[config.mk]
export PLATFORM = ihp-sg13g2
export DESIGN_NAME = cpu_run_ctrl
export DESIGN_NICKNAME = d
export VERILOG_FILES = /design/src/rtl/cpu_run_ctrl.sv
export SDC_FILE = /design/constraint.sdc
export NUM_CORES = 1
export LEC_CHECK = 0
export BUFFER_PORTS_ARGS = -buffer_cell sg13g2_buf_4
export CAP_MARGIN = 20
export CORE_MARGIN = 20
export CORE_UTILIZATION = 50
export CTS_CLUSTER_DIAMETER = 200
export CTS_CLUSTER_SIZE = 4
export DETAILED_ROUTE_END_ITERATION = 10
export GPL_ROUTABILITY_DRIVEN = 0
export GPL_TIMING_DRIVEN = 0
export HOLD_SLACK_MARGIN = 0.02
export PLACE_DENSITY_LB_ADDON = 0.1
export SLEW_MARGIN = 30
export SYNTH_ARGS = -nofsm -noshare
export SYNTH_HDL_FRONTEND = slang
export SYNTH_SLANG_ARGS = --single-unit
[constraint.sdc]
create_clock -name clk -period 1.41 [get_ports clk]
set_input_delay 0.141 -clock clk [delete_from_list [all_inputs] [get_ports clk]]
set_output_delay 0.141 -clock clk [all_outputs]
set_load 0.02 [all_outputs]
[src/rtl/cpu_run_ctrl.sv]
// cpu_run_ctrl: run/step/halt sequencer that issues one-cycle CPU clock enables, debounces the panel
// buttons and owns the memory-browse address. Define BREAKPOINT_EN to add the PC breakpoint ports.
module cpu_run_ctrl #(
    parameter int unsigned DEBOUNCE_CYCLES = 16,
    parameter int unsigned DIV0            = 2500000,
    parameter int unsigned DIV1            = 250000,
    parameter int unsigned DIV2            = 25000,
    parameter int unsigned DIV3            = 1,
    parameter int unsigned ADDR_W          = 10
) (
    input  logic              clk,
    input  logic              rst,
    input  logic              go_btn,
    input  logic              step_btn,
    input  logic              addr_btn,
    input  logic [1:0]        rate_sel,
    input  logic              browse_en,
    input  logic              cpu_halt,
`ifdef BREAKPOINT_EN
    input  logic              bp_valid,
    input  logic [31:0]       bp_pc,
    input  logic [31:0]       pc,
    output logic              bp_hit,
`endif
    output logic              cpu_ce,
    output logic              cpu_go,
    output logic [1:0]        state,
    output logic [ADDR_W-1:0] mem_addr,
    output logic [31:0]       ce_count
);

    localparam int unsigned       DB_W     = $clog2(DEBOUNCE_CYCLES + 1);
    localparam logic [DB_W-1:0]   DB_LAST  = DB_W'(DEBOUNCE_CYCLES - 1);
    localparam logic [DB_W-1:0]   DB_ZERO  = {DB_W{1'b0}};
    localparam logic [DB_W-1:0]   DB_ONE   = DB_W'(1);
    localparam logic [ADDR_W-1:0] ADDR_ONE = ADDR_W'(1);

    typedef enum logic [1:0] {
        IDLE   = 2'd0,
        RUN    = 2'd1,
        STEP   = 2'd2,
        HALTED = 2'd3
    } state_t;

    logic [2:0]      raw_s;
    logic [2:0]      sync1_r;
    logic [2:0]      sync2_r;
    logic [2:0]      level_r;
    logic [2:0]      level_d_r;
    logic [2:0]      ev_r;
    logic [DB_W-1:0] db_cnt_r [3];
    logic            go_ev_s;
    logic            step_ev_s;
    logic            addr_ev_s;

    logic [1:0]      rate_r;
    logic [31:0]     tick_cnt_r;
    logic [31:0]     div_s;
    logic            rate_chg_s;
    logic            tick_s;

    state_t          state_r;
    state_t          state_nxt_s;
    logic            ce_nxt_s;
    logic            go_nxt_s;
    logic            cpu_ce_r;
    logic            cpu_go_r;
    logic [31:0]     ce_count_r;
    logic [ADDR_W-1:0] mem_addr_r;

    assign raw_s     = {addr_btn, step_btn, go_btn};
    assign go_ev_s   = ev_r[0];
    assign step_ev_s = ev_r[1];
    assign addr_ev_s = ev_r[2];

    // Synchronize, debounce and edge-detect the three buttons; a level flips only after a full run of differing samples.
    always_ff @(posedge clk) begin
        if (rst) begin
            sync1_r   <= 3'b000;
            sync2_r   <= 3'b000;
            level_r   <= 3'b000;
            level_d_r <= 3'b000;
            ev_r      <= 3'b000;
            for (int i = 0; i < 3; i++) begin
                db_cnt_r[i] <= DB_ZERO;
            end
        end else begin
            sync1_r   <= raw_s;
            sync2_r   <= sync1_r;
            level_d_r <= level_r;
            ev_r      <= level_r & ~level_d_r;
            for (int i = 0; i < 3; i++) begin
                if (sync2_r[i] == level_r[i]) begin
                    db_cnt_r[i] <= DB_ZERO;
                end else if (db_cnt_r[i] == DB_LAST) begin
                    level_r[i]  <= sync2_r[i];
                    db_cnt_r[i] <= DB_ZERO;
                end else begin
                    db_cnt_r[i] <= db_cnt_r[i] + DB_ONE;
                end
            end
        end
    end

    // Rate divisor selection and tick decode; a rate change suppresses the tick for that cycle.
    always_comb begin
        div_s = DIV0;
        case (rate_sel)
            2'd0:    div_s = DIV0;
            2'd1:    div_s = DIV1;
            2'd2:    div_s = DIV2;
            2'd3:    div_s = DIV3;
            default: div_s = DIV0;
        endcase
        rate_chg_s = (rate_sel != rate_r);
        tick_s     = !rate_chg_s && (tick_cnt_r == (div_s - 32'd1));
    end

    // Tick counter; restarts from zero on a wrap or a rate change.
    always_ff @(posedge clk) begin
        if (rst) begin
            rate_r     <= rate_sel;
            tick_cnt_r <= 32'd0;
        end else begin
            rate_r <= rate_sel;
            if (rate_chg_s || tick_s) begin
                tick_cnt_r <= 32'd0;
            end else begin
                tick_cnt_r <= tick_cnt_r + 32'd1;
            end
        end
    end

`ifdef BREAKPOINT_EN
    logic bp_set_s;
    logic bp_hit_r;
    assign bp_hit = bp_hit_r;
`endif

    // Sequencer decisions; the enables decided here are registered below.
    always_comb begin
        state_nxt_s = state_r;
        ce_nxt_s    = 1'b0;
        go_nxt_s    = 1'b0;
`ifdef BREAKPOINT_EN
        bp_set_s    = 1'b0;
`endif
        case (state_r)
            IDLE: begin
                if (go_ev_s) begin
                    state_nxt_s = RUN;
                end else if (step_ev_s) begin
                    state_nxt_s = STEP;
                end else begin
                    state_nxt_s = IDLE;
                end
            end
            RUN: begin
                if (cpu_halt) begin
                    state_nxt_s = HALTED;
                end else if (go_ev_s) begin
                    state_nxt_s = IDLE;
`ifdef BREAKPOINT_EN
                end else if (tick_s && bp_valid && (pc == bp_pc)) begin
                    state_nxt_s = IDLE;
                    bp_set_s    = 1'b1;
`endif
                end else begin
                    ce_nxt_s = tick_s;
                end
            end
            STEP: begin
                if (cpu_halt) begin
                    state_nxt_s = HALTED;
                end else if (tick_s) begin
                    ce_nxt_s    = 1'b1;
                    state_nxt_s = IDLE;
                end else begin
                    state_nxt_s = STEP;
                end
            end
            HALTED: begin
                if (go_ev_s) begin
                    state_nxt_s = RUN;
                    go_nxt_s    = 1'b1;
                end else if (step_ev_s) begin
                    state_nxt_s = STEP;
                    go_nxt_s    = 1'b1;
                end else begin
                    state_nxt_s = HALTED;
                end
            end
            default: begin
                state_nxt_s = IDLE;
            end
        endcase
    end

    // State, enable pulses, saturating enable count and browse address.
    always_ff @(posedge clk) begin
        if (rst) begin
            state_r    <= IDLE;
            cpu_ce_r   <= 1'b0;
            cpu_go_r   <= 1'b0;
            ce_count_r <= 32'd0;
            mem_addr_r <= {ADDR_W{1'b0}};
        end else begin
            state_r  <= state_nxt_s;
            cpu_ce_r <= ce_nxt_s;
            cpu_go_r <= go_nxt_s;
            if (ce_nxt_s && (ce_count_r != 32'hFFFF_FFFF)) begin
                ce_count_r <= ce_count_r + 32'd1;
            end else begin
                ce_count_r <= ce_count_r;
            end
            if (!browse_en) begin
                mem_addr_r <= {ADDR_W{1'b0}};
            end else if (addr_ev_s) begin
                mem_addr_r <= mem_addr_r + ADDR_ONE;
            end else begin
                mem_addr_r <= mem_addr_r;
            end
        end
    end

`ifdef BREAKPOINT_EN
    // Sticky breakpoint flag; a new hit outranks a coincident button event.
    always_ff @(posedge clk) begin
        if (rst) begin
            bp_hit_r <= 1'b0;
        end else if (bp_set_s) begin
            bp_hit_r <= 1'b1;
        end else if (go_ev_s || step_ev_s) begin
            bp_hit_r <= 1'b0;
        end else begin
            bp_hit_r <= bp_hit_r;
        end
    end
`endif

    assign state    = state_r;
    assign cpu_ce   = cpu_ce_r;
    assign cpu_go   = cpu_go_r;
    assign ce_count = ce_count_r;
    assign mem_addr = mem_addr_r;

endmodule

[ihp-sg13g2_excerpts/config.mk]
# Excerpt of ihp-sg13g2/config.mk
# A value set with ?= is a default, which the design's own settings replace.
export DONT_USE_CELLS += \
sg13g2_lgcp_1 \
sg13g2_sighold \
sg13g2_slgcp_1 \
sg13g2_dfrbp_2
export IO_PLACER_V ?= Metal2
export IO_PLACER_H ?= Metal3
export CORE_MARGIN ?= 17.5
export PLACE_DENSITY ?= 0.65
export MIN_ROUTING_LAYER    ?= Metal2
export MAX_ROUTING_LAYER    ?= Metal5
[ihp-sg13g2_excerpts/tech.lef]
# Excerpt of ihp-sg13g2/lef/sg13g2_tech.lef
LAYER Metal2
  TYPE ROUTING ;
  DIRECTION VERTICAL ;
  PITCH 0.48 ;
  WIDTH 0.20 ;
END Metal2
LAYER Metal3
  TYPE ROUTING ;
  DIRECTION HORIZONTAL ;
  PITCH 0.42 ;
  WIDTH 0.20 ;
END Metal3
LAYER Metal4
  TYPE ROUTING ;
  DIRECTION VERTICAL ;
  PITCH 0.48 ;
  WIDTH 0.20 ;
END Metal4
LAYER Metal5
  TYPE ROUTING ;
  DIRECTION HORIZONTAL ;
  PITCH 0.42 ;
  WIDTH 0.20 ;
END Metal5
# Excerpt of ihp-sg13g2/lef/sg13g2_stdcell.lef
SITE CoreSite
  CLASS CORE ;
  SIZE 0.48 BY 3.78 ;
END CoreSite
[ihp-sg13g2_excerpts/setRC.tcl]
# Excerpt of ihp-sg13g2/setRC.tcl
# Resistance in kohm and capacitance in pF, per um of wire. Final timing uses extracted values instead.
set_layer_rc -layer Metal2 -resistance 2.53519E-03 -capacitance 1.69121E-04
set_layer_rc -layer Metal3 -resistance 1.54329E-03 -capacitance 1.82832E-04
set_layer_rc -layer Metal4 -resistance 6.31424E-04 -capacitance 1.66454E-04
set_layer_rc -layer Metal5 -resistance 6.84051E-04 -capacitance 8.57431E-05
set_wire_rc -signal -resistance 2.07259E-03 -capacitance 1.73072E-04
set_wire_rc -clock -resistance 2.48603E-03 -capacitance 1.44812E-04
[ihp-sg13g2_excerpts/cells.lib]
/* Excerpt of the cell library that the flow read, with its values unchanged. It holds, for a
   selection of cell families, the type with the most total area after synthesis of the first run.
   It also covers part of the worst setup path after layout of the first run. Delay tables are given
   for some arcs of that path. Further tables are examples, with their first few index points only.
   Other cells, attributes and tables are omitted. */
/* ihp-sg13g2/lib/sg13g2_stdcell_typ_1p20V_25C.lib */
library (sg13g2_stdcell_typ_1p20V_25C) {
  delay_model : table_lookup;
  capacitive_load_unit (1,pf);
  leakage_power_unit : "1pW";
  time_unit : "1ns";
  voltage_unit : "1V";
  nom_temperature : 25;
  nom_voltage : 1.2;
  operating_conditions (sg13g2_stdcell_typ_1p20V_25C) {
    process : 1;
    temperature : 25;
    voltage : 1.2;
  }
  power_lut_template (POWER_7x7ds1) {
    variable_1 : input_transition_time;
    variable_2 : total_output_net_capacitance;
  }
  lu_table_template (TIMING_DELAY_7x7ds1) {
    variable_1 : input_net_transition;
    variable_2 : total_output_net_capacitance;
  }
  power_lut_template (passive_POWER_7x1ds1) {
    variable_1 : input_transition_time;
  }
  cell (sg13g2_a21oi_2) {
    area : 14.5152;
    pin (Y) {
      direction : "output";
      function : "!((A1*A2)+B1)";
      timing () {
        related_pin : "A2";
        timing_sense : negative_unate;
        timing_type : combinational;
        cell_rise (TIMING_DELAY_7x7ds1) {
          index_1 ("0.0186, 0.0966, 0.174, 0.3294, 0.6408, 1.263, 2.5074");
          index_2 ("0.001, 0.0468, 0.078, 0.1296, 0.216, 0.36, 0.6");
          values ( \
            "0.0509954, 0.185723, 0.276053, 0.425305, 0.674506, 1.09062, 1.78287", \
            "0.0785486, 0.218856, 0.309313, 0.458601, 0.708429, 1.12431, 1.81796", \
            "0.0945351, 0.246691, 0.338073, 0.487466, 0.737381, 1.15398, 1.84574", \
            "0.115043, 0.29586, 0.39299, 0.545452, 0.796008, 1.21197, 1.90491", \
            "0.139365, 0.374467, 0.487033, 0.653668, 0.913164, 1.33236, 2.02566", \
            "0.166534, 0.485578, 0.62723, 0.82579, 1.11708, 1.55978, 2.26214", \
            "0.203125, 0.633946, 0.824522, 1.08217, 1.43557, 1.9471, 2.70491" \
          );
        }
      }
    }
    pin (A1) {
      direction : "input";
      capacitance : 0.00581304;
    }
    pin (A2) {
      direction : "input";
      capacitance : 0.00608028;
    }
    pin (B1) {
      direction : "input";
      capacitance : 0.00564011;
    }
  }
  cell (sg13g2_buf_16) {
    area : 45.36;
    pin (X) {
      direction : "output";
      function : "A";
      timing () {
        related_pin : "A";
        timing_sense : positive_unate;
        timing_type : combinational;
        cell_fall (TIMING_DELAY_7x7ds1) {
          index_1 ("0.0186, 0.0966, 0.174, 0.3294, 0.6408, 1.263, 2.5074");
          index_2 ("0.001, 0.3744, 0.624, 1.0368, 1.728, 2.88, 4.8");
          values ( \
            "0.0631229, 0.12956, 0.165312, 0.223308, 0.320019, 0.480939, 0.749005", \
            "0.100157, 0.167888, 0.203552, 0.261638, 0.358405, 0.519348, 0.78702", \
            "0.124746, 0.194519, 0.230303, 0.288416, 0.385101, 0.546034, 0.813954", \
            "0.160312, 0.234926, 0.270804, 0.328902, 0.425571, 0.586231, 0.854067", \
            "0.208986, 0.292811, 0.329244, 0.386726, 0.482565, 0.643289, 0.910704", \
            "0.26891, 0.367907, 0.406347, 0.464199, 0.560185, 0.719694, 0.985989", \
            "0.346639, 0.465055, 0.50836, 0.569306, 0.66554, 0.826143, 1.0922" \
          );
        }
      }
    }
    pin (A) {
      direction : "input";
      capacitance : 0.0170499;
    }
  }
  cell (sg13g2_dfrbpq_1) {
    area : 48.9888;
    cell_leakage_power : 510.516;
    pin (Q) {
      direction : "output";
      function : "IQ";
    }
    pin (CLK) {
      direction : "input";
      capacitance : 0.00276968;
      internal_power () {
        rise_power (passive_POWER_7x1ds1) {
          index_1 ("0.0186, 0.0966");
          values ( \
            "0.0110468, 0.0106605" \
          );
        }
      }
    }
    pin (D) {
      direction : "input";
      capacitance : 0.00141962;
    }
    pin (RESET_B) {
      direction : "input";
      capacitance : 0.00508666;
    }
    ff (IQ,IQN) {
      clear : "RESET_B'";
      clocked_on : "CLK";
      next_state : "D";
    }
  }
  cell (sg13g2_dfrbpq_2) {
    area : 50.8032;
    pin (Q) {
      direction : "output";
      function : "IQ";
      timing () {
        related_pin : "CLK";
        timing_sense : non_unate;
        timing_type : rising_edge;
        cell_fall (TIMING_DELAY_7x7ds1) {
          index_1 ("0.0186, 0.0966, 0.174, 0.3294, 0.6408, 1.263, 2.5074");
          index_2 ("0.001, 0.0468, 0.078, 0.1296, 0.216, 0.36, 0.6");
          values ( \
            "0.166796, 0.229169, 0.264228, 0.321604, 0.417295, 0.576601, 0.841756", \
            "0.204373, 0.266674, 0.301771, 0.359087, 0.454836, 0.614001, 0.879566", \
            "0.229688, 0.291984, 0.327085, 0.384473, 0.480137, 0.639458, 0.904642", \
            "0.266348, 0.328652, 0.363775, 0.42114, 0.516847, 0.676008, 0.941281", \
            "0.317347, 0.379652, 0.414753, 0.472102, 0.567793, 0.727, 0.992259", \
            "0.386113, 0.448498, 0.483598, 0.540978, 0.636648, 0.795895, 1.06114", \
            "0.47277, 0.535037, 0.570129, 0.627507, 0.723248, 0.882508, 1.14765" \
          );
        }
      }
    }
    pin (CLK) {
      direction : "input";
      capacitance : 0.00277906;
    }
    pin (D) {
      direction : "input";
      capacitance : 0.00142328;
    }
    pin (RESET_B) {
      direction : "input";
      capacitance : 0.00513072;
    }
    ff (IQ,IQN) {
      clear : "RESET_B'";
      clocked_on : "CLK";
      next_state : "D";
    }
  }
  cell (sg13g2_nand4_1) {
    area : 10.8864;
    cell_leakage_power : 91.5718;
    pin (Y) {
      direction : "output";
      function : "!(A*B*C*D)";
    }
    pin (A) {
      direction : "input";
      capacitance : 0.00287103;
    }
    pin (B) {
      direction : "input";
      capacitance : 0.00301034;
    }
    pin (C) {
      direction : "input";
      capacitance : 0.00302907;
    }
    pin (D) {
      direction : "input";
      capacitance : 0.00299934;
    }
  }
  cell (sg13g2_nor2_1) {
    area : 7.2576;
    cell_leakage_power : 82.9235;
    pin (Y) {
      direction : "output";
      function : "!(A+B)";
      internal_power () {
        related_pin : "B";
        rise_power (POWER_7x7ds1) {
          index_1 ("0.0186, 0.0966");
          index_2 ("0.001, 0.0234");
          values ( \
            "0.00214703, 0.00254861", \
            "0.00206685, 0.00230515" \
          );
        }
      }
    }
    pin (A) {
      direction : "input";
      capacitance : 0.00304068;
    }
    pin (B) {
      direction : "input";
      capacitance : 0.00291906;
    }
  }
  cell (sg13g2_o21ai_1) {
    area : 9.072;
    cell_leakage_power : 126.64;
    pin (Y) {
      direction : "output";
      function : "!((A1+A2)*B1)";
    }
    pin (A1) {
      direction : "input";
      capacitance : 0.00337155;
    }
    pin (A2) {
      direction : "input";
      capacitance : 0.0033406;
    }
    pin (B1) {
      direction : "input";
      capacitance : 0.00320963;
    }
  }
  cell (sg13g2_xnor2_1) {
    area : 14.5152;
    cell_leakage_power : 194.767;
    pin (Y) {
      direction : "output";
      function : "!(A^B)";
    }
    pin (A) {
      direction : "input";
      capacitance : 0.00562179;
    }
    pin (B) {
      direction : "input";
      capacitance : 0.00508831;
    }
  }
}
The excerpt's cells in the synthesized netlist of the first run
Instances and area: dfrbpq_1 (number 110, area 5388.8 sq um); nor2_1 (number 81, area 587.9 sq um); xnor2_1 (number 37, area 537.1 sq um); nand4_1 (number 28, area 304.8 sq um); o21ai_1 (number 23, area 208.7 sq um); a21oi_2 (number 6, area 87.1 sq um); types not in the excerpt (29) (number 296, area 3069.8 sq um); all cells (number 581, area 10184.0 sq um).

Worst setup path after layout of the first run, arc by arc
Extracted parasitics: loads include the wires, and delays are computed at the effective capacitance, not at the whole load.

Kind: reg2reg. Clock arrival at the launching flip-flop: 0.2954 ns.

Arc by arc: dfrbpq_2 (pins CLK->Q, edge in and out rise->fall, wire delay to the input 0.0000 ns, input transition 0.0295 ns, load 0.0078 pF, arc delay 0.1813 ns, output arrival 0.4767 ns); or4_1 (pins A->X, edge in and out fall->fall, wire delay to the input 0.0001 ns, input transition 0.0263 ns, load 0.0096 pF, arc delay 0.2221 ns, output arrival 0.6989 ns); nor4_2 (pins D->Y, edge in and out fall->rise, wire delay to the input 0.0002 ns, input transition 0.0613 ns, load 0.0131 pF, arc delay 0.1489 ns, output arrival 0.8480 ns); nand3_1 (pins C->Y, edge in and out rise->fall, wire delay to the input 0.0002 ns, input transition 0.1667 ns, load 0.0152 pF, arc delay 0.1929 ns, output arrival 1.0411 ns); nor4_2 (pins C->Y, edge in and out fall->rise, wire delay to the input 0.0003 ns, input transition 0.1766 ns, load 0.0064 pF, arc delay 0.1652 ns, output arrival 1.2065 ns); buf_2 (pins A->X, edge in and out rise->rise, wire delay to the input 0.0000 ns, input transition 0.1322 ns, load 0.0237 pF, arc delay 0.1399 ns, output arrival 1.3465 ns); nand2_2 (pins A->Y, edge in and out rise->fall, wire delay to the input 0.0008 ns, input transition 0.0608 ns, load 0.0249 pF, arc delay 0.0971 ns, output arrival 1.4444 ns); buf_8 (pins A->X, edge in and out fall->fall, wire delay to the input 0.0003 ns, input transition 0.0887 ns, load 0.0274 pF, arc delay 0.1058 ns, output arrival 1.5505 ns); buf_16 (pins A->X, edge in and out fall->fall, wire delay to the input 0.0003 ns, input transition 0.0275 ns, load 0.0430 pF, arc delay 0.0748 ns, output arrival 1.6256 ns); or3_1 (pins C->X, edge in and out fall->fall, wire delay to the input 0.0002 ns, input transition 0.0239 ns, load 0.0089 pF, arc delay 0.1409 ns, output arrival 1.7667 ns); a21oi_2 (pins A2->Y, edge in and out fall->rise, wire delay to the input 0.0001 ns, input transition 0.0504 ns, load 0.0028 pF, arc delay 0.0676 ns, output arrival 1.8344 ns).

Data arrival time: 1.8345 ns. Data required time: 1.5786 ns. Slack: -0.2558 ns.

==> out/results.tsv, run 1 <==
stage	metric	value	unit
global_route	pin count of the biggest net entering global routing	17	
logic_synthesis	Synth area leader	dfrbpq_1	
floorplan	Initial Utilization	51.08	%
final_layout	fin nets	845	
detailed_routing	wire length on Metal3	7.587	mm
detailed_routing	DRT iter0 DRCs	296	
floorplan	die extent in y	182.7	um
sta	Final setup viols	65	
min_path	Hold Path Cell Cnt	4	
detailed_routing	Pre-antenna DRT Iters	4	
floorplan	Die ar.	33390	um2
logic_synthesis	Synth top area share	52.91	%
global_route	aggregate global-route resource usage	7.831	%
critical_path	Req. time, crit path	1580	ps
critical_path	WS Path Type	reg2reg	
detailed_routing	vias per inst	5.403	
critical_path	R2R cell count	10	
critical_path	CP max-delay cell	or4_1	
clock_network	clock sinks	110	
floorplan	core area	19940	um2
global_route	initial antenna violation count	0	
sta	final worst setup slack	-255.8	ps
critical_path	Critical R2R Capture	ce_count[13]	
final_layout	final core occ	69.17	%
power	Final Power	7.174	mW
placed_design	DP HPWL	13.65	mm
sta	ratio of final minimum period to clock period	118.1	%
floorplan	die width	182.7	um
sta	worst-margin pin slew	251.0	ps
logic_synthesis	register area share after synthesis	52.91	%
logic_synthesis	synth unique cells	35	
logic_synthesis	Synth Cell Area	10180	um2
critical_path	CP startpoint	tick_cnt_r[28]	
sta	Final Skew	13.59	ps
critical_path	Critical Path Start Type	flop	
global_route	vias in the first global route	4605	
flow_run	max-cap violations	0	
power	PwrDens	520.2	nW/um2
min_path	HP Class	in2reg	
logic_synthesis	register bit count reported by yosys	110	
sta	fmax	600.3	MHz
critical_path	Setup crit end kind	flop	
global_route	grt total ovfl	0	
final_layout	Area growth, synth to finish	35.42	%
clock_network	TritonCTS clock tree	built	
final_layout	fraction of layout cells with a size suffix above 1	19.67	%
logic_synthesis	Synth top cells by count	dfrbpq_1, nor2_1, xnor2_1	
detailed_routing	WL Metal2	10.96	mm
power	Leak	480.1	nW
placed_design	# port buffers	53	
critical_path	CP Max Fanout	8	
critical_path	reg2reg setup slack	-260	ps
detailed_routing	Vias	4587	
floorplan	n_taps	0	
logic_synthesis	yosys warns	1	
sta	RSZ-0062 raised after global routing	true	
run_status	failing checks	max-fanout violations, negative setup slack	
sta	Slew HR	89.99	%
placed_design	Area after DPL	11970	um2
detailed_routing	Wirelength per Cell	22.43	um
clock_network	Reg clk slew, reported paths	30	ps
clock_network	Clk Latency, worst-skew pair	300	ps
logic_synthesis	top post-synthesis cells by area	dfrbpq_1, nor2_1, xnor2_1	
critical_path	RR Startpoint	tick_cnt_r[28]	
logic_synthesis	post-synthesis instance total	581	
logic_synthesis	most common cell in the synthesized netlist	dfrbpq_1	
critical_path	Crit path arrival time	1830	ps
global_route	first-pass GRT wire length	30.38	mm
detailed_routing	Routed WL	19.04	mm
min_path	Hold Crit Start	browse_en	
sta	max-fanout violation count	1	
final_layout	# diodes	0	
clock_network	CTS Root Cell	buf_8	
clock_network	TritonCTS Buffers	17	
power	VDD IR-drop max	26.46	mV
floorplan	io pins	55	
detailed_routing	Metal4 wire length	493	um
clock_network	H-tree depth	4	
floorplan	Core Rows	37	
final_layout	multi-input logic area	4418	um2
final_layout	sequential cell area	5425	um2
sta	Hold Vio Cnt, Final	0	
detailed_routing	Post-route DRC	0	
final_layout	Fillers	931	
sta	post-layout min period	1666	ps
min_path	Worst Hold End	mem_addr[5]	
logic_synthesis	Synth Flop Type	dfrbpq_1	
critical_path	CP dominant cell by count	nor4_2	
run_status	status	complete, but fails checks	
detailed_routing	DRT antenna net count	0	
critical_path	Cell Chain, Critical Path	or4_1, nor4_2, nand3_1, nor4_2, buf_2, nand2_2, buf_8, buf_16, or3_1, a21oi_2	
logic_synthesis	average cell area after synthesis	17.53	um2
clock_network	Longest Clk Path Bufs	2	
sta	Slew Viols, Final	0	
final_layout	Finished Cell Area	13790	um2
detailed_routing	Highest Signal Layer	Metal4	
critical_path	Slowest Stage Delay on Critical Path	220	ps
==> flip-flops by register name, summed over array words and instances, names as in the netlist <==
name / cells
ev_r: 3
cpu_ce: 1
sync1_r: 3
sync2_r: 3
mem_addr: 10
level_r: 3
level_d_r: 3
cpu_go: 1
rate_r: 2
db_cnt_r: 15
ce_count: 32
state: 2
tick_cnt_r: 32
==> layout make-up <==
| class | instances | area share (%) |
|---|---|---|
| buffer | 27 | 3.026 |
| clock buffer | 30 | 6.118 |
| tie | 110 | 5.789 |
| clock inverter | 2 | 0.07894 |
| multi-input combinational | 415 | 32.04 |
| sequential | 110 | 39.34 |
| timing repair buffer | 131 | 12.67 |
| inverter | 24 | 0.9472 |
==> what timing repair did <==
action / CTS / global route
hold buffers: 5 / 0
hold endpoints to repair: 5 / 0
setup buffers: 27 / 37
gates resized for setup: 52 / 23
pin swaps: 37 / 29
endpoints found under the setup margin: 66 / 68
==> cell usage in the layout (no fill, tap or decap), drive strengths merged <==
| cell | synthesis | layout |
|---|---|---|
| nor4 | 10 | 10 |
| nor3 | 12 | 12 |
| mux2 | 5 | 5 |
| dfrbpq | 110 | 110 |
| a22oi | 5 | 5 |
| nand4 | 28 | 28 |
| nand2b | 4 | 4 |
| nand3 | 32 | 32 |
| tiehi | 1 | 110 |
| inv | 24 | 26 |
| nand3b | 3 | 3 |
| xnor2 | 37 | 37 |
| nor2b | 25 | 25 |
| and4 | 14 | 14 |
| nand2 | 37 | 37 |
| or2 | 2 | 2 |
| buf | 31 | 183 |
| and3 | 6 | 6 |
| and2 | 19 | 19 |
| dlygate4sd3 | 0 | 5 |
| o21ai | 23 | 23 |
| a21oi | 21 | 21 |
| or4 | 4 | 4 |
| a21o | 2 | 2 |
| nor2 | 82 | 82 |
| xor2 | 28 | 28 |
| or3 | 16 | 16 |
==> through the flow <==
step	cells	TNS, ps	hold slack (ps)	worst slack (ps)
after global routing	849	-16800	77.52	-363.0
after floorplan	690	-684.3	173.2	-55.85
after global placement	743	-22790	219.7	-462.0
after CTS	820	-12380	87.62	-276.5
after detailed placement	760	-37460	223.2	-786.1
final	849	-9855	97.80	-255.8
==> report_power, final <==
| part | internal, mW | switching (mW) | total [mW] |
|---|---|---|---|
| sequential | 4.24 | 0.00702 | 4.25 |
| clock | 1.81 | 0.913 | 2.72 |
| combinational | 0.0932 | 0.115 | 0.208 |
==> routing by layer <==
metal	global-route usage, %	vias to the layer above
Metal1	-	2473
Metal2	21.38	2024
Metal3	11.17	90
Metal4	0	0
Metal5	0	-
==> worst max-delay path by stage <==
stage / endpoint / slack, ps / cells after the start
CTS: ce_count[26] / -280 / 8
finish: ce_count[13] / -260 / 10
floorplan: ce_count[20] / -60 / 11
global route: ce_count[13] / -360 / 10
detailed placement: ce_count[21] / -790 / 12
global placement: ce_count[21] / -460 / 8
==> critical path: cells and delay by family, from the launching register on <==
family | cells | cell delay (ps)
flip-flops | 1 | 180
AND/OR/NAND/NOR | 6 | 970
buffers and inverters | 3 | 320
AO/OA/AOI/OAI | 1 | 70
==> logic make-up after synthesis <==
kind of cell	count (synthesis)	share of synthesized area (%)
XOR/XNOR	65	9.264
flip-flops	110	52.91
multiplexers	5	0.8908
buffers and inverters	55	4.614
AO/OA/AOI/OAI	51	5.022
AND/OR/NAND/NOR	294	27.22
other	1	0.07126
Note: power is estimated with default switching activity, not from simulation.
==> run 2, diff against run 1 <==
- ABC_AREA: default -> 1
==> out/results.tsv, run 2 <==
stage	metric	value	unit	change
sta	ratio of final minimum period to clock period	201.1	%	+83 points
critical_path	Critical Path Start Type	flop		
global_route	grt total ovfl	0		unchanged
clock_network	clock sinks	110		unchanged
run_status	status	complete, but fails checks		
floorplan	io pins	55		unchanged
floorplan	Die ar.	31220	um2	-6.5%
critical_path	Slowest Stage Delay on Critical Path	190	ps	-30 ps
sta	final hold slack	52.80	ps	-45.00 ps
detailed_routing	Pre-antenna DRT Iters	4		unchanged
logic_synthesis	Synth Flop Type	dfrbpq_1		
placed_design	DP HPWL	12.18	mm	-11%
critical_path	CP dominant cell by count	nand2_2		
logic_synthesis	Synth top cells by count	dfrbpq_1, nor2_1, inv_1		
logic_synthesis	most common cell in the synthesized netlist	dfrbpq_1		
logic_synthesis	register bit count reported by yosys	110		unchanged
critical_path	CP delay by family, top	simple AND/OR/NAND/NOR gates		
floorplan	n_taps	0		unchanged
sta	final worst setup slack	-1425	ps	-1169 ps
sta	Setup TNS Final	-50220	ps	-40,360 ps
sta	Hold Vio Cnt, Final	0		unchanged
sta	fmax	352.7	MHz	-41%
logic_synthesis	Synth Cell Area	9342	um2	-8.3%
clock_network	TritonCTS Buffers	17		unchanged
logic_synthesis	post-synthesis instance total	603		+3.8%
detailed_routing	DRT iter0 DRCs	321		+8.4%
logic_synthesis	Synth top area share	57.68	%	+4.8 points
critical_path	Req. time, crit path	1600	ps	+20 ps
detailed_routing	vias per inst	5.370		-0.60%
global_route	vias in the first global route	5365		+17%
logic_synthesis	yosys warns	1		unchanged
logic_synthesis	average cell area after synthesis	15.49	um2	-12%
final_layout	Area growth, synth to finish	52.03	%	
detailed_routing	Wirelength per Cell	22.16	um	-1.2%
sta	max-fanout violation count	1		unchanged
global_route	aggregate global-route resource usage	9.580	%	+1.7 points
floorplan	die width	176.7	um	-3.3%
sta	RSZ-0062 raised after global routing	true		
final_layout	fin nets	1041		+23%
critical_path	CP max-delay cell	dfrbpq_2		
logic_synthesis	XOR/XNOR Fraction of Synth Area	0.9322	%	-8.3 points
global_route	pin count of the biggest net entering global routing	17		unchanged
detailed_routing	DRT antenna net count	0		unchanged
placed_design	# port buffers	53		unchanged
global_route	first-pass GRT wire length	34.50	mm	+14%
final_layout	fraction of layout cells with a size suffix above 1	25.36	%	+5.7 points
sta	Slew HR	90.14	%	+0.15 points
placed_design	placed cell count	777		+2.2%
global_route	initial antenna violation count	0		unchanged
detailed_routing	Routed WL	23.16	mm	+22%
min_path	HP Class	in2reg		
critical_path	Crit path arrival time	3020	ps	+1190 ps
clock_network	H-tree depth	4		unchanged
clock_network	CTS Root Cell	buf_4		
floorplan	core area	18040	um2	-9.5%
logic_synthesis	largest family of logic cells by synthesized area	simple AND/OR/NAND/NOR gates		
sta	worst-margin pin slew	247.2	ps	-3.800 ps
sta	Final Skew	5.931	ps	-7.658 ps
critical_path	CP Max Fanout	8		unchanged
critical_path	WS Path Type	reg2reg		
final_layout	Post-Layout Cell Count	1045		+23%
critical_path	CP bufs+invs	8		+5
power	VDD IR-drop max	7.720	mV	-71%
logic_synthesis	synth unique cells	29		-17%
sta	post-layout min period	2835	ps	+1169 ps
clock_network	TritonCTS clock tree	built		
flow_run	max-cap violations	0		unchanged
detailed_routing	Post-route DRC	0		unchanged
final_layout	most common library cell in the layout ignoring fill and taps	buf_1		
final_layout	# diodes	0		unchanged
power	Final Power	6.213	mW	-13%
logic_synthesis	simple-gate share of the synthesized area	30.08	%	+2.9 points
logic_synthesis	post-synthesis mux area share	0	%	-0.89 points
run_status	failing checks	max-fanout violations, negative setup slack		
logic_synthesis	post-synthesis compound-gate area fraction	4.738	%	-0.28 points
sta	Slew Viols, Final	0		unchanged
final_layout	most frequent cells in the layout	buf_1, tiehi, dfrbpq_1		
logic_synthesis	register area share after synthesis	57.68	%	+4.8 points
clock_network	Longest Clk Path Bufs	2		unchanged
detailed_routing	Vias	5612		+22%
floorplan	die extent in y	176.7	um	-3.3%
power	Leak	347.5	nW	-28%
sta	Final setup viols	51		-22%
clock_network	Reg clk slew, reported paths	40	ps	about the same
power	PwrDens	437.4	nW/um2	-16%
floorplan	Core Rows	35		-5.4%
floorplan	Initial Utilization	51.80	%	+0.72 points
logic_synthesis	Synth area leader	dfrbpq_1		
critical_path	Setup crit end kind	flop		
clock_network	Clk Latency, worst-skew pair	340	ps	+40 ps
logic_synthesis	top post-synthesis cells by area	dfrbpq_1, nor2_1, nand2_1		
placed_design	pre-CTS setup slack	-1540	ps	-754.4 ps
## run 2: changes by cell type after synthesis, moves of 23 or more
cell     delta
inv_1      +64
nor3_1     +54
nand2_1    +47
xnor2_1    -33
xor2_1     -26
nor2_1     +23
## run 2: kinds of logic after synthesis
kind of cell / Yosys count
other: 1
and+or+nand+nor: 336
xor gates and xnor gates: 6
DFF: 110
AOI/OAI and AO/OA: 47
buffers and inverters: 103
## run 2: cell type report
class / instances / area, um2
Tie cell: 110 / 798.3
Fill cell: 693 / 3832
Clock inverter: 2 / 10.89
Buffer: 13 / 150.6
Clock buffer: 30 / 486.3
Sequential cell: 110 / 5425
Timing Repair Buffer: 301 / 2938
Multi-Input combinational cell: 389 / 3825
Inverter: 90 / 569.7
## run 2: worst reg2reg max path: cells and delay by family, from the launching register on
family	cells	stage delay, ps
simple gates	21	1890
flops	1	190
buf+inv	8	610
## run 2: path summary, 6_finish.rpt
path / depth (start not counted) / slack [ps] / start / to
setup / recovery: 29 / -1430 / ce_count[0] / ce_count[17]
hold / removal: 3 / 50 / cpu_halt / state[0]
hold reg to reg: 1 / 240 / level_d_r[1] / ev_r[1]
setup reg to reg: 29 / -1430 / ce_count[0] / ce_count[17]
## run 2: through the flow
stage / util (%) / cell area [um2]
global route: 78.75 / 14200
detailed placement: 61.44 / 11080
floorplan: - / 10220
CTS: 75.40 / 13600
finish: 78.75 / 14200
global placement: 60.96 / 10990
## run 2: power by group
group	switching (mW)	internal, mW
combinational	0.121	0.0719
sequential	0.00464	4.23
clock	0.821	0.965
total	0.947	5.27
## run 2: what timing repair did
item                                    CTS  global route
hold endpoints to repair                  5             0
gates resized for setup                  81           108
hold buffers                              5             0
endpoints found under the setup margin   67            67
setup buffers                           263            85
pin swaps                                62            66
## run 2: routing by layer
layer | wire (um) | vias to the layer above | GRT usage (%)
Metal5 | 60 | - | 0
Metal4 | 2671 | 9 | 1.319
Metal3 | 7999 | 352 | 12.21
Metal2 | 12420 | 2481 | 26.80
Metal1 | - | 2770 | -
